===== config.mk =====
export PLATFORM = asap7
export DESIGN_NAME = rca_selfrepair
export DESIGN_NICKNAME = d
export VERILOG_FILES = /design/src/rtl/rca_selfrepair.sv
export SDC_FILE = /design/constraint.sdc
export NUM_CORES = 1
export LEC_CHECK = 0
export ABC_AREA = 1
export BUFFER_PORTS_ARGS = -buffer_cell BUFx2_ASAP7_75t_R
export CAP_MARGIN = 20
export CORE_AREA = 1.2 1.2 13.3 8.7
export CORNER = BC
export CTS_BUF_LIST = BUFx4_ASAP7_75t_R
export DETAILED_ROUTE_END_ITERATION = 8
export DIE_AREA = 0 0 14.5 9.9
export GPL_ROUTABILITY_DRIVEN = 0
export PLACE_DENSITY = 0.76
export SKIP_LAST_GASP = 1
export SYNTH_ARGS = -nofsm -noshare
export SYNTH_HDL_FRONTEND = slang
export SYNTH_SLANG_ARGS = --single-unit

===== constraint.sdc =====
# times in ps, capacitances in fF
create_clock -name clk -period 680 [get_ports clk]
set_input_delay 68 -clock clk [delete_from_list [all_inputs] [get_ports clk]]
set_output_delay 68 -clock clk [all_outputs]
set_load 3 [all_outputs]

===== src/rtl/rca_selfrepair.sv =====
// rtl/rca_selfrepair.sv - ripple-carry adder with BIST and spare-cell remapping
// A WIDTH-bit ripple adder built from CELLS physical full-adder cells, of which any WIDTH are selected by a map.
module rca_selfrepair #(
  parameter int WIDTH  = 4,
  parameter int SPARES = 2,
  localparam int CELLS = WIDTH + SPARES,
  localparam int CW    = $clog2(CELLS + 1)
) (
  input  logic             clk,
  input  logic             rst_n,
  input  logic             start,
  input  logic             in_valid,
  input  logic [WIDTH-1:0] a,
  input  logic [WIDTH-1:0] b,
  input  logic             cin,
  input  logic [CELLS-1:0] fi_mask,
  output logic             out_valid,
  output logic [WIDTH-1:0] sum,
  output logic             cout,
  output logic             busy,
  output logic             ready,
  output logic             fail,
  output logic [CELLS-1:0] fault_map,
  output logic [CW-1:0]    fault_cnt
);

  localparam int IW = (CELLS > 1) ? $clog2(CELLS) : 1;
  localparam logic [IW-1:0] LAST_CELL = IW'(CELLS - 1);
  localparam logic [CW-1:0] SPARES_W  = CW'(SPARES);

  typedef enum logic [2:0] {S_IDLE, S_TEST, S_MAP, S_READY, S_FAIL} state_t;

  state_t            state_q, state_d;
  logic [IW-1:0]     c_q, c_d;
  logic [2:0]        p_q, p_d;
  logic [CELLS-1:0]  fault_map_q, fault_map_d;
  logic [CW-1:0]     fault_cnt_q, fault_cnt_d;
  logic [IW-1:0]     map_q [WIDTH];
  logic [IW-1:0]     map_d [WIDTH];
  logic              out_valid_q, out_valid_d;
  logic [WIDTH-1:0]  sum_q, sum_d;
  logic              cout_q, cout_d;

  logic [WIDTH-1:0]  add_sum;
  logic              add_carry;
  logic              add_flip;
  logic              cell_s, cell_c, gold_s, gold_c, test_bad;
  logic [CW-1:0]     pop_cnt;
  logic [IW-1:0]     heal_map [WIDTH];
  int                heal_j;

  // Datapath: logical bit i runs through physical cell map_q[i]; a faulty cell inverts both outputs.
  always_comb begin
    add_sum   = '0;
    add_carry = cin;
    add_flip  = 1'b0;
    for (int i = 0; i < WIDTH; i++) begin
      add_flip   = fi_mask[map_q[i]];
      add_sum[i] = a[i] ^ b[i] ^ add_carry ^ add_flip;
      add_carry  = ((a[i] & b[i]) | (a[i] & add_carry) | (b[i] & add_carry)) ^ add_flip;
    end
  end

  always_comb begin
    gold_s   = p_q[2] ^ p_q[1] ^ p_q[0];
    gold_c   = (p_q[2] & p_q[1]) | (p_q[2] & p_q[0]) | (p_q[1] & p_q[0]);
    cell_s   = gold_s ^ fi_mask[c_q];
    cell_c   = gold_c ^ fi_mask[c_q];
    test_bad = (cell_s != gold_s) || (cell_c != gold_c);
  end

  // Healthy cells are packed into logical positions in ascending physical order.
  always_comb begin
    pop_cnt = '0;
    heal_j  = 0;
    for (int i = 0; i < WIDTH; i++) heal_map[i] = '0;
    for (int k = 0; k < CELLS; k++) begin
      pop_cnt = pop_cnt + CW'(fault_map_q[k]);
      if (!fault_map_q[k] && heal_j < WIDTH) begin
        heal_map[heal_j] = IW'(k);
        heal_j = heal_j + 1;
      end
    end
  end

  always_comb begin
    state_d     = state_q;
    c_d         = c_q;
    p_d         = p_q;
    fault_map_d = fault_map_q;
    fault_cnt_d = fault_cnt_q;
    map_d       = map_q;
    out_valid_d = 1'b0;
    sum_d       = sum_q;
    cout_d      = cout_q;
    case (state_q)
      S_IDLE, S_READY, S_FAIL: begin
        if (start) begin
          state_d     = S_TEST;
          c_d         = '0;
          p_d         = '0;
          fault_map_d = '0;
          fault_cnt_d = '0;
        end else if (in_valid && state_q != S_FAIL) begin
          out_valid_d = 1'b1;
          sum_d       = add_sum;
          cout_d      = add_carry;
        end
      end
      S_TEST: begin
        if (test_bad) fault_map_d[c_q] = 1'b1;
        p_d = p_q + 3'd1;
        if (p_q == 3'd7) begin
          if (c_q == LAST_CELL) begin
            c_d     = '0;
            state_d = S_MAP;
          end else begin
            c_d = c_q + IW'(1);
          end
        end
      end
      S_MAP: begin
        fault_cnt_d = pop_cnt;
        if (pop_cnt <= SPARES_W) begin
          map_d   = heal_map;
          state_d = S_READY;
        end else begin
          state_d = S_FAIL;
        end
      end
      default: state_d = S_IDLE;
    endcase
  end

  always_ff @(posedge clk or negedge rst_n) begin
    if (!rst_n) begin
      state_q     <= S_IDLE;
      c_q         <= '0;
      p_q         <= '0;
      fault_map_q <= '0;
      fault_cnt_q <= '0;
      for (int i = 0; i < WIDTH; i++) map_q[i] <= IW'(i);
      out_valid_q <= 1'b0;
      sum_q       <= '0;
      cout_q      <= 1'b0;
    end else begin
      state_q     <= state_d;
      c_q         <= c_d;
      p_q         <= p_d;
      fault_map_q <= fault_map_d;
      fault_cnt_q <= fault_cnt_d;
      map_q       <= map_d;
      out_valid_q <= out_valid_d;
      sum_q       <= sum_d;
      cout_q      <= cout_d;
    end
  end

  assign out_valid = out_valid_q;
  assign sum       = sum_q;
  assign cout      = cout_q;
  assign busy      = (state_q == S_TEST) || (state_q == S_MAP);
  assign ready     = (state_q == S_READY);
  assign fail      = (state_q == S_FAIL);
  assign fault_map = fault_map_q;
  assign fault_cnt = fault_cnt_q;

endmodule


===== asap7_excerpts/config.mk =====
# Some lines of asap7/config.mk
# The design's config.mk overrides what is set with ?=.
export DONT_USE_CELLS          = *x1p*_ASAP7* *xp*_ASAP7*
export DONT_USE_CELLS          += SDF* ICG*
export IO_PLACER_H             ?= M4
export IO_PLACER_V             ?= M5
export MIN_ROUTING_LAYER       ?= M2
export MIN_CLK_ROUTING_LAYER   ?= M4
export MAX_ROUTING_LAYER       ?= M7

===== asap7_excerpts/tech.lef =====
# Some lines of asap7/lef/asap7_tech_1x_201209.lef
LAYER M2
  TYPE ROUTING ;
  DIRECTION HORIZONTAL ;
  WIDTH 0.018 ;
  PITCH 0.045 0.036 ;
END M2
LAYER M3
  TYPE ROUTING ;
  DIRECTION VERTICAL ;
  PITCH 0.036 ;
  WIDTH 0.018 ;
END M3
LAYER M4
  TYPE ROUTING ;
  DIRECTION HORIZONTAL ;
  PITCH 0.048 ;
  WIDTH 0.024 ;
END M4
LAYER M5
  TYPE ROUTING ;
  DIRECTION VERTICAL ;
  PITCH 0.048 ;
  WIDTH 0.024 ;
END M5
LAYER M6
  TYPE ROUTING ;
  DIRECTION HORIZONTAL ;
  PITCH 0.064 ;
  WIDTH 0.032 ;
END M6
LAYER M7
  TYPE ROUTING ;
  DIRECTION VERTICAL ;
  PITCH 0.064 ;
  WIDTH 0.032 ;
  TYPE ROUTING ;
  DIRECTION VERTICAL ;
END M7
# Some lines of asap7/lef/asap7sc7p5t_28_R_1x_220121a.lef
SITE asap7sc7p5t
  CLASS CORE ;
  SIZE 0.054 BY 0.270 ;
END asap7sc7p5t

===== asap7_excerpts/setRC.tcl =====
# Some lines of asap7/setRC.tcl
# kohm/um and fF/um, for estimates until the routed wires are extracted.
set_layer_rc -layer M2 -resistance 4.62311E-02 -capacitance 1.84542E-01
set_layer_rc -layer M3 -resistance 3.63251E-02 -capacitance 1.53955E-01
set_layer_rc -layer M4 -resistance 2.03083E-02 -capacitance 1.89434E-01
set_layer_rc -layer M5 -resistance 1.93005E-02 -capacitance 1.71593E-01
set_layer_rc -layer M6 -resistance 1.18619E-02 -capacitance 1.76146E-01
set_layer_rc -layer M7 -resistance 1.25311E-02 -capacitance 1.47030E-01
set_wire_rc -signal -resistance 3.23151E-02 -capacitance 1.73323E-01
set_wire_rc -clock -resistance 5.13971E-02 -capacitance 1.44549E-01

===== asap7_excerpts/cells.lib =====
/* Excerpt of the cell library that the flow read, with its values unchanged. Cells: for some kinds
   of gate, the type with the most total area after synthesis of the first run. It also covers part
   of the worst setup path after layout of the first run. Delay tables are given for some arcs of
   that path, cut to the rows and columns near its slews and loads. Of an arc's conditions, only
   those that set its delay on the path are kept. Units and nominal conditions, the same in each
   file, are given once. Everything else is left out. */
/* asap7/lib/NLDM/asap7sc7p5t_AO_RVT_FF_nldm_211120.lib.gz */
library (asap7sc7p5t_AO_RVT_FF_nldm_211120) {
  delay_model : table_lookup;
  capacitive_load_unit (1,ff);
  leakage_power_unit : "1pW";
  time_unit : "1ps";
  voltage_unit : "1V";
  nom_temperature : 0;
  nom_voltage : 0.77;
  operating_conditions (PVT_0P77V_0C) {
    process : 1;
    temperature : 0;
    voltage : 0.77;
  }
  lu_table_template (delay_template_7x7_x1) {
    variable_1 : input_net_transition;
    variable_2 : total_output_net_capacitance;
  }
  cell (AO21x1_ASAP7_75t_R) {
    area : 0.08748;
    leakage_power () {
      value : 82.0151;
    }
    pin (Y) {
      direction : output;
      function : "(A1 * A2) + (B)";
      timing () {
        related_pin : "B";
        timing_sense : positive_unate;
        timing_type : combinational;
        when : "(!A1 * A2)";
        cell_rise (delay_template_7x7_x1) {
          index_1 ("80, 160, 320");
          index_2 ("1.44, 2.88");
          values ( \
            "22.5761, 26.5879", \
            "26.9243, 31.0385", \
            "31.5124, 35.9731" \
          );
        }
      }
    }
    pin (A1) {
      direction : input;
      capacitance : 0.620008;
    }
    pin (A2) {
      direction : input;
      capacitance : 0.634173;
    }
    pin (B) {
      direction : input;
      capacitance : 0.634463;
    }
  }
}
/* asap7/lib/NLDM/asap7sc7p5t_INVBUF_RVT_FF_nldm_220122.lib.gz */
library (asap7sc7p5t_INVBUF_RVT_FF_nldm_211120) {
  cell (INVx1_ASAP7_75t_R) {
    area : 0.04374;
    leakage_power () {
      value : 32.6162;
    }
    pin (Y) {
      direction : output;
      function : "!A";
    }
    pin (A) {
      direction : input;
      capacitance : 0.683716;
    }
  }
}
/* asap7/lib/NLDM/asap7sc7p5t_OA_RVT_FF_nldm_211120.lib.gz */
library (asap7sc7p5t_OA_RVT_FF_nldm_211120) {
  lu_table_template (delay_template_7x7_x1) {
    variable_1 : input_net_transition;
    variable_2 : total_output_net_capacitance;
  }
  cell (OAI22x1_ASAP7_75t_R) {
    area : 0.1458;
    pin (Y) {
      direction : output;
      function : "(!A1 * !A2) + (!B1 * !B2)";
      timing () {
        related_pin : "A2";
        timing_sense : negative_unate;
        timing_type : combinational;
        when : "(!A1 * B1 * !B2)";
        cell_fall (delay_template_7x7_x1) {
          index_1 ("20, 40");
          index_2 ("0.72, 1.44, 2.88");
          values ( \
            "10.3828, 12.3343, 15.8178", \
            "12.8681, 15.4602, 20.0314" \
          );
        }
      }
    }
    pin (A1) {
      direction : input;
      capacitance : 1.19764;
    }
    pin (A2) {
      direction : input;
      capacitance : 1.33519;
    }
    pin (B1) {
      direction : input;
      capacitance : 1.10439;
    }
    pin (B2) {
      direction : input;
      capacitance : 1.24926;
    }
  }
}
/* asap7/lib/NLDM/asap7sc7p5t_SIMPLE_RVT_FF_nldm_211120.lib.gz */
library (asap7sc7p5t_SIMPLE_RVT_FF_nldm_250407) {
  lu_table_template (delay_template_7x7) {
    variable_1 : input_net_transition;
    variable_2 : total_output_net_capacitance;
  }
  cell (AND2x2_ASAP7_75t_R) {
    area : 0.08748;
    pin (Y) {
      direction : output;
      function : "(A * B)";
      timing () {
        related_pin : "B";
        timing_sense : positive_unate;
        timing_type : combinational;
        cell_fall (delay_template_7x7) {
          index_1 ("40, 80, 160");
          index_2 ("1.44, 2.88, 5.76");
          values ( \
            "23.5796, 25.9486, 29.8863", \
            "30.38, 32.9329, 37.0757", \
            "40.1348, 43.0062, 47.404" \
          );
        }
      }
    }
    pin (A) {
      direction : input;
      capacitance : 0.565527;
    }
    pin (B) {
      direction : input;
      capacitance : 0.577011;
    }
  }
  cell (FAx1_ASAP7_75t_R) {
    area : 0.20412;
    pin (CON) {
      direction : output;
      function : "(!A * !B) + (!A * !CI) + (!B * !CI)";
    }
    pin (SN) {
      direction : output;
      function : "(A * B * !CI) + (A * !B * CI) + (!A * B * CI) + (!A * !B * !CI)";
      timing () {
        related_pin : "CI";
        timing_sense : positive_unate;
        timing_type : combinational;
        when : "(!A * B)";
        cell_fall (delay_template_7x7) {
          index_1 ("40, 80");
          index_2 ("1.44, 2.88, 5.76");
          values ( \
            "45.6047, 64.1416, 100.149", \
            "54.8763, 75.4232, 112.767" \
          );
        }
      }
    }
    pin (A) {
      direction : input;
      capacitance : 2.04328;
    }
    pin (B) {
      direction : input;
      capacitance : 2.24198;
    }
    pin (CI) {
      direction : input;
      capacitance : 1.65129;
    }
  }
  cell (NOR2x1_ASAP7_75t_R) {
    area : 0.08748;
    cell_leakage_power : 45.8729;
    leakage_power () {
      value : 45.8729;
    }
    pin (Y) {
      direction : output;
      function : "(!A * !B)";
    }
    pin (A) {
      direction : input;
      capacitance : 1.08944;
    }
    pin (B) {
      direction : input;
      capacitance : 1.10419;
    }
  }
}
/* asap7/lib/NLDM/asap7sc7p5t_SEQ_RVT_FF_nldm_220123.lib */
library (asap7sc7p5t_SEQ_RVT_FF_nldm_220123) {
  lu_table_template (delay_template_7x7) {
    variable_1 : input_net_transition;
    variable_2 : total_output_net_capacitance;
  }
  cell (DFFASRHQNx1_ASAP7_75t_R) {
    area : 0.37908;
    leakage_power () {
      value : 190.671;
    }
    pin (QN) {
      direction : output;
      function : "IQN";
      timing () {
        related_pin : "CLK";
        timing_sense : non_unate;
        timing_type : rising_edge;
        cell_fall (delay_template_7x7) {
          index_1 ("10, 20");
          index_2 ("2.88, 5.76, 11.52");
          values ( \
            "48.2945, 57.9249, 73.4601", \
            "51.0991, 60.73, 76.2625" \
          );
        }
      }
    }
    pin (CLK) {
      direction : input;
      capacitance : 0.503152;
    }
    pin (D) {
      direction : input;
      capacitance : 0.623429;
    }
    pin (RESETN) {
      direction : input;
      capacitance : 0.802909;
    }
    pin (SETN) {
      direction : input;
      capacitance : 1.16446;
    }
    ff (IQN,IQNN) {
      clear : "!SETN";
      clocked_on : "CLK";
      next_state : "!D";
      preset : "!RESETN";
    }
  }
}

**Word level (Yosys, flattened, before mapping)**

Cells that the tools add are included.

- Bits in registers: 36
- Bits of input ports: 19
- Output and inout bits: 18
- Word-level logic and storage cells: 201

- Bitwise gates (word level): 64
- Reduce and logical (&&, ||, !) cells: 30
- Magnitude comparators: 22
- Eq/ne operators: 13
- Add/subtract/negate cells: 11
- Muxes and demuxes: 49

Operators by type and width:

| cell | number |
|---|---|
| $ge 32x3->1 const B | 5 |
| $lt 32x1->1 const B | 5 |
| $lt 32x4->1 const B | 4 |
| $not 32->32 | 4 |
| $add 32x2->32 const B | 3 |
| $mux 32 | 3 |
| $mux 12 | 4 |
| $mux 3 | 12 |
| $not 1->32 | 1 |
| $demux 3 s2 | 5 |
| $lt 3x4->1 const B | 5 |
| $xor 1x1->1 | 20 |
| $pmux 3 s2 | 3 |
| $not 8->8 | 2 |
| $or 8x8->8 | 2 |
| $and 1x1->1 | 15 |
| $bmux 1 s3 | 5 |
| $logic_and 1x1->1 | 12 |
| $mux 6 | 2 |
| $pmux 6 s2 | 1 |
| $reduce_and 3->1 | 4 |
| $mux 1 | 10 |
| $mux 10 | 1 |
| $or 1x1->1 | 10 |
| 30 further kinds | 51 |

**Longest topological paths before layout**

Gate-level depths: netlist of the first run.

- Depth after elaboration: 21
- Mapped depth: 15
- Depth with buffers taken out: 15

**Worst setup path before layout of the first run**

OpenSTA, ideal clock, no wires.

- Path type: flip-flop to flip-flop
- Start point: register fault_map_q[1] (netlist: fault_map[1])
- End point: register map_q[3] in the netlist's numbering
- Buffers on the path: 0
- Setup time: 15.4 ps
- Arrival: 300.4 ps
- Setup slack: 364.1 ps
- Data required time: 664.6 ps
- Cell stages (with the launch flop): 8
- Period minus slack after synthesis: 315.9 ps
- Path through: DFFASRHQNx1 > INVx1 > FAx1 > XOR2x2 > AND2x2 > XOR2x2 > OR5x1 > AOI22x1

- Longest elaborated chain between the ends: 19
- Elaborated cells on any way between the ends: 59
- Those cells by class: add/sub: 8; order compare: 13; mux: 17; bitwise: 10; reduce/logical: 11

Ends and longest elaborated chain:

| item | line | RTL |
|---|---|---|
| from (decl) | 36 | `logic [CELLS-1:0] fault_map_q, fault_map_d;` |
| from (signal assigned) | 150 | `fault_map_q <= fault_map_d;` |
| $logic_not 1->1 | 79 | `if (!fault_map_q[k] && heal_j < WIDTH) begin` |
| $logic_and 1x1->1 | 79 |  |
| $mux 2 | 79 |  |
| $lt 32x4->1 | 79 |  |
| $logic_and 1x1->1 | 79 |  |
| $mux 32 | 79 |  |
| $lt 32x4->1 | 79 |  |
| $logic_and 1x1->1 | 79 |  |
| [... 3 more ...] | n/a |  |
| $mux 32 or $logic_and 1x1->1 (tied branches) | 79, 80 |  |
| $not 32->32 (not written as such) or $mux 3 (tied branches) | 80 | `heal_map[heal_j] = IW'(k);` |
| $ge 32x3->1 (not written as such), or another cell as far along | 80 |  |
| $logic_and 1x1->1 (not written as such) or $not 8->8 (tied branches) | n/a |  |
| $mux 3 (not written as such) or $and 8x8->8 (tied branches) | n/a |  |
| $demux 3 s2 or $mux 12 (tied branches) | 80, 79 |  |
| $or 8x8->8 (no line) | n/a |  |
| $mux 12 | 79 |  |
| to (signal assigned) | 152 | `map_q <= map_d;` |
| to (decl) | 38 | `logic [IW-1:0] map_q [WIDTH];` |

Several ways; a longest one is shown, not always the timed one.
A chain may end at the register's enable or synchronous reset.

**Worst setup path in the final report of the first run**

- Start point: register fault_map_q[3] (netlist: fault_map[3])
- End point: register map_q[11] in the netlist's numbering

- Longest elaborated chain between the ends: 13
- Elaborated cells on any way between the ends: 31
- Those cells by class: add/sub: 4; order compare: 7; mux: 9; bitwise: 4; reduce/logical: 7

Ends and longest elaborated chain:

| item | line |
|---|---|
| $logic_not 1->1 | 79 |
| $logic_and 1x1->1 | 79 |
| $mux 32 | 79 |
| $lt 32x4->1 | 79 |
| $logic_and 1x1->1 | 79 |
| $mux 32 | 79 |
| $not 32->32 (not written as such) | 80 |
| $ge 32x3->1 (not written as such) or $lt 32x1->1 (tied branches) | 80 |
| $logic_and 1x1->1 (not written as such) | 80 |
| $mux 3 (not written as such) | 80 |
| $demux 3 s2 | 80 |
| $or 8x8->8 (no line) | n/a |
| $mux 12 | 79 |

Several ways; a longest one is shown, not always the timed one.

**Use of the excerpt's cells after synthesis of the first run**

Instances and area:

| cell | number | area (um2) |
|---|---|---|
| DFFASRHQNx1 | 36 | 13.647 |
| INVx1 | 63 | 2.756 |
| AO21x1 | 27 | 2.362 |
| NOR2x1 | 25 | 2.187 |
| AND2x2 | 16 | 1.400 |
| FAx1 | 6 | 1.225 |
| OAI22x1 | 3 | 0.437 |
| types not in the excerpt (27) | 142 | 15.936 |
| total | 318 | 39.949 |

**Slew, load and delay along the final worst setup path of the first run**

Loads are pin plus wire capacitance. Wire resistance can move a delay away from a plain table lookup.

- Path type: flip-flop to flip-flop
- Clock arrival at the launching flip-flop: 41.6 ps

Arc by arc:

| cell | arc | transitions | input wire delay (ps) | input transition (ps) | fanout | load (fF) | cell delay (ps) |
|---|---|---|---|---|---|---|---|
| DFFASRHQNx1 | CLK to QN | rise to fall | 0.0 | 16.4 | 9 | 11.05 | 73.4 |
| FAx1 | CI to CON | fall to rise | 1.3 | 68.6 | 2 | 3.59 | 47.5 |
| FAx1 | CON to SN | rise to fall | 0.0 | 65.9 | 1 | 1.70 | 22.2 |
| FAx1 | CI to SN | fall to fall | 0.1 | 43.3 | 2 | 1.79 | 50.8 |
| AND2x2 | B to Y | fall to fall | 0.1 | 41.1 | 1 | 0.70 | 22.5 |
| INVx1 | A to Y | fall to rise | 0.0 | 6.9 | 2 | 1.55 | 8.0 |
| MAJx2 | A to Y | rise to rise | 0.1 | 11.5 | 2 | 1.37 | 18.5 |
| INVx1 | A to Y | rise to fall | 0.1 | 9.7 | 2 | 1.35 | 7.6 |
| AND2x2 | A to Y | fall to fall | 0.1 | 9.3 | 12 | 12.24 | 29.4 |
| INVx1 | A to Y | fall to rise | 1.4 | 36.1 | 12 | 13.66 | 49.0 |
| AO21x1 | B to Y | rise to rise | 0.6 | 89.2 | 2 | 2.81 | 26.8 |
| OAI22x1 | A2 to Y | rise to fall | 0.2 | 20.4 | 1 | 0.88 | 10.9 |
| INVx1 | A to Y | fall to rise | 0.1 | 13.9 | 1 | 0.67 | 7.2 |

- Arrival: 419.4 ps
- Data required time: 708.5 ps
- Setup slack: 289.0 ps

==> results of run 1 <==
final timing paths:
| kind | slack [ps] | to | startpoint |
|---|---|---|---|
| worst max register to register | 289 | map_q[11] | fault_map[3] |
| min in group asynchronous | 42 | fault_cnt[2] | rst_n |
| worst min register to register | 39 | sum[3] | sum[3] |
| worst min-delay path | 39 | sum[3] | sum[3] |
| worst max-delay path | 289 | map_q[11] | fault_map[3] |
| max in group asynchronous | 575 | map_q[0] | rst_n |
placed cells by master, fill, tap and decap left out, types with 2 or more instances in the layout:
master / count
BUFx4: 7
AND4x1: 4
OAI21x1: 16
AND3x1: 11
AO22x1: 3
TIEHIx1: 36
DFFASRHQNx1: 36
OR2x2: 2
INVx2: 7
OA21x2: 13
OA211x2: 3
NOR3x1: 2
BUFx2: 36
NOR2x2: 6
AOI22x1: 5
AOI21x1: 18
XOR2x2: 7
AO21x1: 27
AND2x2: 16
NOR2x1: 25
FAx1: 6
NAND2x1: 20
AOI211x1: 2
OR4x1: 4
XNOR2x2: 3
OAI22x1: 3
AO32x1: 5
INVx1: 63
kinds of logic after synthesis:
| family | after synthesis | share of synthesized area, % |
|---|---|---|
| buffers and inverters | 76 | 9.74 |
| flip-flops | 36 | 34.2 |
| other | 1 | 0.109 |
| AO/OA/AOI/OAI | 95 | 26.3 |
| AND/OR/NAND/NOR | 93 | 22.3 |
| adder cells (fa/ha/maj) | 7 | 3.39 |
| XOR/XNOR | 10 | 4.01 |
stage by stage:
step | total power [mW] | hold slack (ps) | setup slack (ps) | instance area [µm²]
2_1_floorplan | 0.619 | 36.9 | 364 | 41.5
3_3_place_gp | 0.667 | 38.0 | 300 | 45.0
3_5_place_dp | 0.673 | 38.3 | 293 | 45.0
4_1_cts | 0.725 | 38.4 | 291 | 45.8
5_1_grt | 0.754 | 40.3 | 274 | 45.8
6_report | 0.723 | 38.8 | 289 | 45.8
area by class of cell:
class	instances	area (µm²)
Clock inverter	1	0.0583
Multi-Input combinational cell	205	22.4
Fill cell	470	42.0
Clock buffer	7	0.714
Sequential cell	36	13.6
Tap cell	54	1.57
Inverter	70	3.25
Timing Repair Buffer	36	2.62
Tie cell	36	1.57
per-layer routing:
metal	vias to the layer above	wire [µm]	share of wire, %
M1	1128	-	-
M2	1597	341	43
M3	211	314	40
M4	22	115	15
M5	0	19	2.4
M6	0	0	0
M7	-	0	0
registers in the layout, indices dropped and copies added (netlist names), 3 cells and up:
name and cells:
fault_cnt 3, sum 4, fault_map 6, map_q 12, c_q 3, p_q 3
state_q 3
report_power, final:
group | total, mW | internal, mW | switching [mW] | leakage (nW)
clock network | 0.0520 | 0.0250 | 0.0270 | 0.565
logic | 0.501 | 0.227 | 0.274 | 18.3
registers | 0.170 | 0.124 | 0.0465 | 4.01
total | 0.723 | 0.376 | 0.347 | 22.9
critical path: cells and delay by family (launching register included):
family / cells / cell delay, ps
AO/OA/AOI/OAI: 2 / 38
AND/OR/NAND/NOR: 2 / 52
flip-flops: 1 / 73
adder cells (fa/ha/maj): 3 / 139
buffers and inverters: 4 / 72
==> results.md, run 1 <==
- Inst Count DP: 437
- Most common cell in the netlist: INVx1
- Fin Setup TNS: 0 ps
- Via count: 2958
- Layout cell share with drive strength beyond 1: 26.6%
- CTS Buffer Depth: 2
- Cell Area, Synth: 39.9 µm²
- Power Dens Cells: 15800 mW/mm²
- Clock Sinks: 36
- WHS Path Cells: 1
- Avg Inst Size Synth: 0.126 µm²
- WL/cell: 1.78 µm
- RSZ-0062 raised after global routing: no
- Core area: 87.8 µm²
- Crit Path Max Fanout: 12
- Final worst path period share: 57.5%
- M2 usage: 18.8%
- Synth top cells by count: 63 x INVx1, 36 x DFFASRHQNx1, 27 x AO21x1
- Final Util: 52.2%
- Site Rows: 27
- Largest cells by area after synthesis: DFFASRHQNx1 34%, INVx1 6.9%, AO21x1 5.9%
- Least-Margin Pin Slew: 132 ps
- H-tree levels: 2
- FMAX: 2560 MHz
- Top FF cell, synth: DFFASRHQNx1
- Endpoints failing setup: 0
- Status: completed
- Die ar.: 144 µm²
- GR Util All Layers: 7.01%
- DRC viols: 0
- M4 usage: 2.85%
- Yosys Warn Count: 1
- Crit path kind: flop to flop
- Count of input and output buffers: 36
- Ant. Diodes: 0
- Post-cts resize count: 0
- Post-route minimum period: 391 ps
- Maxcap violations: 0
- Die W: 14.5 µm
- CP max stage delay: 73 ps
- Slew headroom: 58.8%
- First-pass GRT wire length: 1300 µm
- Clk_skew: 2.39 ps
- Ys async rst share: 100%
- Fin. Hold Viols: 0
- I/O pin count: 37
- Busiest layer in global routing: M2
- Post-Layout Cell Count: 445
- Dpl hpwl: 650 µm
- Peak VDD IR: 3.28 mV
- Clock transition at the registers of the reported paths: 16 ps
- Seq/Total Area, Yosys: 34.2%
- M3 usage: 11.4%
- Synth area leader: DFFASRHQNx1
- # Post-CTS Setup Buffers: 0
- Top cell type's share of synthesized area: 34.2%
- Synth cell types: 34
- DRT iter0 DRCs: 64
- Layout area overhead: 14.7%
- Data required, critical path: 708 ps
- Vias in the first global route: 2687
- Cells after synthesis: 318
- CTS Root Cell: BUFx4
- DIE HEIGHT: 9.90 µm
- Worst hold path class: flop to flop
- CTS tree: done
- R2R depth: 11
- Routed wire length: 790 µm
- Leak: 22.9 nW
- Critical path's slowest cell: DFFASRHQNx1
- Final Max Tran Viols: 0
- Clock latency on the worst-skew pair: 42 ps
- CTS buffer count: 5
- Final Net Count: 415
- Initial Utilization: 45.5%
- Worst Setup End Kind: flop
- Largest net degree at the start of global routing: 37
- Hold_buf cts: 0
- Worst setup SP type: flop
- Most frequent CP cell: INVx1
- Crit-path cells: FAx1 > FAx1 > AND2x2 > INVx1 > MAJx2 > INVx1 > AND2x2 > INVx1 > AO21x1 > OAI22x1 > INVx1
- Detail Route Antenna Nets: 0
- Initial DRT Pass Iterations: 2
- Vias/cell: 6.65
- GRT Residual Overflow: 0
- Seq cells post-synth: 36
- Crit path DAT: 419 ps
Power figures use the tool's default switching activity.
==> run 2, diff against run 1 <==
Settings changed: PLACE_DENSITY 0.76 to 0.78.
Clock period 680 ps to 340 ps, I/O delays scaled along.
==> results.md, run 2 (synthesis results as in run 1) <==
- Status: completed
- DRC viols: 0 (unchanged)
- CP max stage delay: 91 ps (+18 ps)
- CTS Buffer Depth: 2 (unchanged)
- Psw: 0.707 mW (+100%)
- Core area: 87.8 µm² (unchanged)
- Crit path kind: flop to flop
- Largest net degree at the start of global routing: 37 (unchanged)
- Routed wire length: 805 µm (+1.9%)
- Total power: 1.47 mW (+100%)
- WL M3: 323 µm (+2.9%)
- Fin. Hold Viols: 0 (unchanged)
- Die ar.: 144 µm² (unchanged)
- Highest-count cells in the layout ignoring fill and taps: 63 x INVx1, 36 x DFFASRHQNx1, 36 x TIEHIx1, 36 x BUFx2, 27 x AO21x1
- First-pass GRT wire length: 1320 µm (+1.2%)
- CTS tree: done
- Fin Setup TNS: 0 ps (unchanged)
- Post-Layout Cell Count: 451 (+1.3%)
- WL/cell: 1.78 µm (+0.54%)
- Post-cts resize count: 0 (unchanged)
- Clock transition at the registers of the reported paths: 17 ps (about the same)
- Post-route minimum period: 328 ps (-62.7 ps)
- I/O pin count: 37 (unchanged)
- Max FFs per register: 12 (unchanged)
- Peak VDD IR: 6.67 mV (+100%)
- R2R depth: 7 (-4)
- Endpoints failing setup: 0 (unchanged)
- Routed wl M4: 127 µm (+10%)
- Clock latency on the worst-skew pair: 42 ps (about the same)
- Crit path DAT: 356 ps (-63 ps)
- Final Max Tran Viols: 0 (unchanged)
- Worst hold path class: input port to async pin
- Biggest register: map_q
- Critical path's slowest cell: FAx1
- RSZ-0062 raised after global routing: no
- Ant. Diodes: 0 (unchanged)
- FMAX: 3050 MHz (+19%)
- Slew headroom: 57.7% (-1.2 points)
- Power Dens Cells: 31700 mW/mm² (+100%)
- Worst R2R End: map_q[3]
- CTS buffer count: 5 (unchanged)
- Vias in the first global route: 2729 (+1.6%)
- # fillers: 483 (+2.8%)
- Final worst path period share: 96.6% (+39 points)
- DRT iter0 DRCs: 81 (+27%)
- Inst Count DP: 442 (+1.1%)
- Maxcap violations: 0 (unchanged)
- DIE HEIGHT: 9.90 µm (unchanged)
- Vias/cell: 6.68 (+0.50%)
- Most frequent CP cell: XOR2x2
- Crit-path cells: INVx1 > FAx1 > XOR2x2 > AND2x2 > XOR2x2 > OR5x1 > AOI22x1
- Die W: 14.5 µm (unchanged)
- Via count: 3013 (+1.9%)
- GRT Residual Overflow: 0 (unchanged)
- Clock share of power: 6.5% (-0.7 points)
- Dpl hpwl: 663 µm (+1.9%)
- Internal power: 0.762 mW (+100%)
- Switching share of power: 48.1% (+0.11 points)
- Initial DRT Pass Iterations: 2 (unchanged)
- Most common cell after layout, fill and taps aside: INVx1
- Crit Path Max Fanout: 5 (-7)
- Worst setup SP type: flop
- Final Net Count: 421 (+1.4%)
- Leak: 23.5 nW (+2.7%)
- Least-Margin Pin Slew: 135 ps (+3.72 ps)
- Clk_skew: 2.05 ps (-0.342 ps)
- Detail Route Antenna Nets: 0 (unchanged)
- Setup WS pre-CTS: 13.3 ps (-280 ps)
- Routed M2 length: 333 µm (-2.3%)
- Final setup margin: 11.7 ps (-277 ps)
- Highest metal used: M5
- Gate power share: 70.7% (+1.4 points)
- Site Rows: 27 (unchanged)
- RR Startpoint: fault_map[1]
- Clock Sinks: 36 (unchanged)
- Count of input and output buffers: 36 (unchanged)
- Worst Setup End Kind: flop
- Layout cell share with drive strength beyond 1: 27.7% (+1.1 points)
- Layout area overhead: 15.9%
- CTS Root Cell: BUFx4
- Placed cell area: 45.5 µm² (+1.1%)
- Seq pwr share: 22.9% (-0.7 points)
- Initial Utilization: 45.5% (unchanged)
- Data required, critical path: 368 ps (-340 ps)
- GR Util All Layers: 7.18% (+0.16 points)
- H-tree levels: 2 (unchanged)
- Fin area: 46.3 µm² (+1.1%)
- R2R Setup Slk: 12 ps (-277 ps)
-- run 2: worst max path at each step --
stage,start,depth (start not counted),slack [ps],end
4_1_cts,fault_map[1],7,10,map_q[3]
5_1_grt,fault_map[1],11,0.04,map_q[6]
3_3_place_gp,fault_map[1],7,21,map_q[3]
2_1_floorplan,fault_map[1],7,24,map_q[3]
3_5_place_dp,fault_map[1],7,13,map_q[3]
6_report,fault_map[1],7,12,map_q[3]
-- run 2: routing by layer --
metal / GRT usage (%) / vias up
M1: - / 1140
M2: 18.9 / 1636
M3: 11.5 / 212
M4: 3.37 / 25
M5: 1.61 / 0
M6: 0 / 0
M7: 0 / -
-- run 2: power by group through the flow --
| stage | registers [mW] | clock network (mW) | logic, mW |
|---|---|---|---|
| global route | 0.341 | 0.101 | 1.09 |
| finish | 0.336 | 0.0948 | 1.04 |
| detailed placement | 0.338 | 0 | 1.03 |
| global placement | 0.337 | 0 | 1.01 |
| floorplan | 0.317 | 0 | 0.921 |
| CTS | 0.334 | 0.0964 | 1.03 |
-- run 2: area by class of cell --
type | instances | area (µm²) | share of cell area (%)
sequential | 36 | 13.6 | 29.5
multi-input combinational | 205 | 22.4 | 48.3
clock buffer | 5 | 0.510 | 1.10
timing repair buffer | 42 | 3.21 | 6.92
clock inverter | 3 | 0.190 | 0.409
inverter | 70 | 3.25 | 7.02
tap | 54 | 1.57 | 3.40
tie | 36 | 1.57 | 3.40
-- run 2: critical path, delay by kind of cell, from the launching register on --
family	cells	cell delay [ps]
compound gates	1	13
flops	1	58
simple gates	2	54
fa+ha+maj	1	91
buf+inv	1	31
xor+xnor	2	65
-- run 2: through the flow --
| stage | util [%] | hold slack (ps) |
|---|---|---|
| after global placement | 51.9 | 37.9 |
| final | 52.8 | 7.63 |
| after global routing | 52.8 | 12.1 |
| after floorplan | - | 8.21 |
| after detailed placement | 51.9 | 38.2 |
| after CTS | 52.7 | 13.0 |
-- run 2: repair_timing --
action | 4_1_cts | 5_1_grt
hold buffers | 0 | 0
endpoints found under the setup margin | 0 | 1
setup buffers | 0 | 1
==> run 3, diff against run 2 <==
Settings changed: ABC_AREA 1 to default, PLACE_DENSITY 0.78 to 0.79, SLEW_MARGIN from default to 25.
==> results.md, run 3 <==
- Vias in the first global route: 2773 (+1.6%)
- Data required, critical path: 368 ps (about the same)
- Fin. Hold Viols: 0 (unchanged)
- Post-cts resize count: 0 (unchanged)
- Crit-path cells: NAND2x1 > OA211x2 > OR3x1 > OA21x2 > XOR2x2 > FAx1 > AND3x1 > OA211x2 > AO21x1 > OR5x2 > OA221x2 > AND3x1 > OR3x1 > OAI21x1
- Site Rows: 27 (unchanged)
- Reg area: 13.6 µm² (unchanged)
- Synth cell types: 33 (-2.9%)
- Clk_skew: 2.87 ps (+0.820 ps)
- CTS Root Cell: BUFx4
- Seq pwr share: 25.4% (+2.5 points)
- Leak: 25.9 nW (+10%)
- Ant. Diodes: 0 (unchanged)
- Highest-count cells in the layout ignoring fill and taps: 45 x INVx1, 36 x DFFASRHQNx1, 36 x TIEHIx1, 36 x BUFx2, 32 x AO21x1
- CTS buffer count: 5 (unchanged)
- Largest cells by area after synthesis: DFFASRHQNx1 34%, AO21x1 6.9%, OA21x2 5.6%
- Final Max Tran Viols: 0 (unchanged)
- Slew headroom: 58.4% (+0.73 points)
- Final worst path period share: 101% (+4.8 points)
- Cells after synthesis: 316 (-0.63%)
- Yosys Warn Count: 1 (unchanged)
- GRT Residual Overflow: 0 (unchanged)
- Detail Route Antenna Nets: 0 (unchanged)
- Ys async rst share: 100% (unchanged)
- I/O pin count: 37 (unchanged)
- Top cell type's share of synthesized area: 33.8% (-0.33 points)
- Most common cell after layout, fill and taps aside: INVx1
- Maxcap violations: 0 (unchanged)
- Clock latency on the worst-skew pair: 42 ps (about the same)
- Die ar.: 144 µm² (unchanged)
- H-tree levels: 2 (unchanged)
- Clock share of power: 7.9% (+1.4 points)
- Worst setup SP type: flop
- Failing checks: negative setup slack
- Crit Path Max Fanout: 6 (+1)
- Max FFs per register: 12 (unchanged)
- R2R depth: 14 (+7)
- CP max stage delay: 56 ps (-35 ps)
- Final Util: 53.7% (+0.95 points)
- Largest net degree at the start of global routing: 37 (unchanged)
- CTS tree: done
- Least-Margin Pin Slew: 133 ps (-2.34 ps)
- Total power: 1.29 mW (-12%)
- Routed wire length: 804 µm (-0.12%)
- Clock transition at the registers of the reported paths: 17 ps (about the same)
- Post-route minimum period: 345 ps (+16.4 ps)
- Seq cells post-synth: 36 (unchanged)
- Vias/cell: 7.00 (+4.8%)
- GR Util All Layers: 6.96% (-0.22 points)
- Power Dens Cells: 27500 mW/mm² (-13%)
- Worst hold path class: input port to async pin
- Avg Inst Size Synth: 0.128 µm² (+1.6%)
- Psw: 0.563 mW (-20%)
- DRC viols: 0 (unchanged)
- DRT iter0 DRCs: 59 (-27%)
- FMAX: 2900 MHz (-4.8%)
- Via count: 3164 (+5.0%)
- Initial Utilization: 46.0% (+0.45 points)
- Switching share of power: 43.5% (-4.6 points)
- Count of input and output buffers: 36 (unchanged)
- WL/cell: 1.78 µm (-0.35%)
- Layout area overhead: 16.9%
- CTS Buffer Depth: 2 (unchanged)
- Crit path DAT: 373 ps (+16 ps)
- Internal power: 0.731 mW (-4.0%)
- Status: complete, but fails checks
- Seq/Total Area, Yosys: 33.8% (-0.33 points)
- First-pass GRT wire length: 1310 µm (-0.30%)
- DIE HEIGHT: 9.90 µm (unchanged)
- Final setup margin: -4.71 ps (-16.4 ps)
- Critical path's slowest cell: DFFASRHQNx1
- Layout cell share with drive strength beyond 1: 33.4% (+5.7 points)
- Fin area: 47.2 µm² (+1.8%)
- Multi-input combinational cell area: 23.6 µm² (+5.5%)
- Peak VDD IR: 5.11 mV (-23%)
- # fillers: 465 (-3.7%)
- Most common cell in the netlist: INVx1
- Top FF cell, synth: DFFASRHQNx1
- Placed cell area: 46.4 µm² (+1.9%)
- # Post-CTS Setup Buffers: 0 (unchanged)
- Worst Setup End Kind: flop
- Gate power share: 66.6% (-4.1 points)
- Cell Area, Synth: 40.3 µm² (+0.99%)
- Synth top cells by count: 45 x INVx1, 36 x DFFASRHQNx1, 32 x AO21x1
- Endpoints failing setup: 2 (+2)
- Crit path kind: flop to flop
- Biggest register: map_q
- Die W: 14.5 µm (unchanged)
- Core area: 87.8 µm² (unchanged)
- Dpl hpwl: 649 µm (-2.1%)
- Synth area leader: DFFASRHQNx1
- RSZ-0062 raised after global routing: yes
- Final Net Count: 422 (+0.24%)
- Initial DRT Pass Iterations: 4 (+2)
- Clock Sinks: 36 (unchanged)
[run 3: cell types whose count changed in the layout (fill, tap and decap cells not counted), sizes merged, moves of 5 or more]
| cell | change |
|---|---|
| OAI21 | -8 |
| AO32 | -5 |
| AND3 | +6 |
| NOR2 | -21 |
| OA211 | +8 |
| BUF | +12 |
| OR3 | +17 |
| OA21 | +9 |
| INV | -27 |
| AO21 | +5 |
| AOI21 | -9 |
| NAND2 | +5 |
| XNOR2 | +6 |
[run 3: through the flow]
step,TNS [ps],hold WS [ps],setup WS [ps],cells
global route,-18.4,12.1,-11.0,452
detailed placement,-1.84,38.3,-1.84,444
finish,-6.27,8.67,-4.71,452
CTS,-4.94,13.9,-4.10,452
floorplan,-20.2,8.21,-19.9,351
global placement,0,38.2,2.16,444
[run 3: power groups by stage]
| stage | combinational, mW | sequential, mW | clock, mW |
|---|---|---|---|
| final | 0.863 | 0.329 | 0.102 |
| after global routing | 0.900 | 0.334 | 0.109 |
| after CTS | 0.863 | 0.328 | 0.103 |
| after detailed placement | 0.862 | 0.332 | 0 |
| after global placement | 0.850 | 0.330 | 0 |
| after floorplan | 0.778 | 0.295 | 0 |
[run 3: repair_timing]
item / in CTS / in global routing
pin swaps: 1 / 0
hold endpoints to repair: 0 / 0
hold buffers: 0 / 0
endpoints found under the setup margin: 2 / 2
[run 3: area by class of cell]
cell class / count / share of cell area (%)
Timing Repair Buffer: 52 / 8.53
Tap cell: 54 / 3.34
Tie cell: 36 / 3.34
Sequential cell: 36 / 28.9
Clock buffer: 7 / 1.52
Inverter: 45 / 4.17
Multi-Input combinational cell: 221 / 50.0
Clock inverter: 1 / 0.124
[run 3: metal layers]
metal / part of all wire, % / vias up / GRT usage, % / wire length [µm]
M7: 0 / - / 0 / 0
M6: 0 / 0 / 0 / 0
M5: 2.5 / 0 / 1.53 / 20
M4: 13 / 25 / 2.38 / 105
M3: 44 / 219 / 12.0 / 350
M2: 41 / 1729 / 18.1 / 327
M1: - / 1191 / - / -
[run 3: worst paths after layout]
check | start | end | slack [ps]
setup / recovery | map_q[11] | cout | -5
hold / removal | rst_n | fault_map[5] | 9
setup reg to reg | map_q[11] | cout | -5
hold reg to reg | cout | cout | 38
max in group asynchronous | rst_n | map_q[1] | 273
min in group clk | start | state_q[2] | 20
[run 3: kinds of logic after synthesis]
| kind of cell | count (synthesis) | synth area share [%] |
|---|---|---|
| fa+ha+maj | 6 | 3.04 |
| other cells | 1 | 0.108 |
| buf+inv | 58 | 7.59 |
| simple gates | 106 | 24.3 |
| compound gates | 95 | 25.6 |
| flops | 36 | 33.8 |
| xor+xnor | 14 | 5.57 |
[run 3: critical path, delay by kind of cell, from the launching register on]
| family | cells | cell delay [ps] |
|---|---|---|
| AO/OA/AOI/OAI | 6 | 118 |
| XOR/XNOR | 1 | 26 |
| adder cells (fa/ha/maj) | 1 | 17 |
| flip-flops | 1 | 56 |
| AND/OR/NAND/NOR | 6 | 114 |
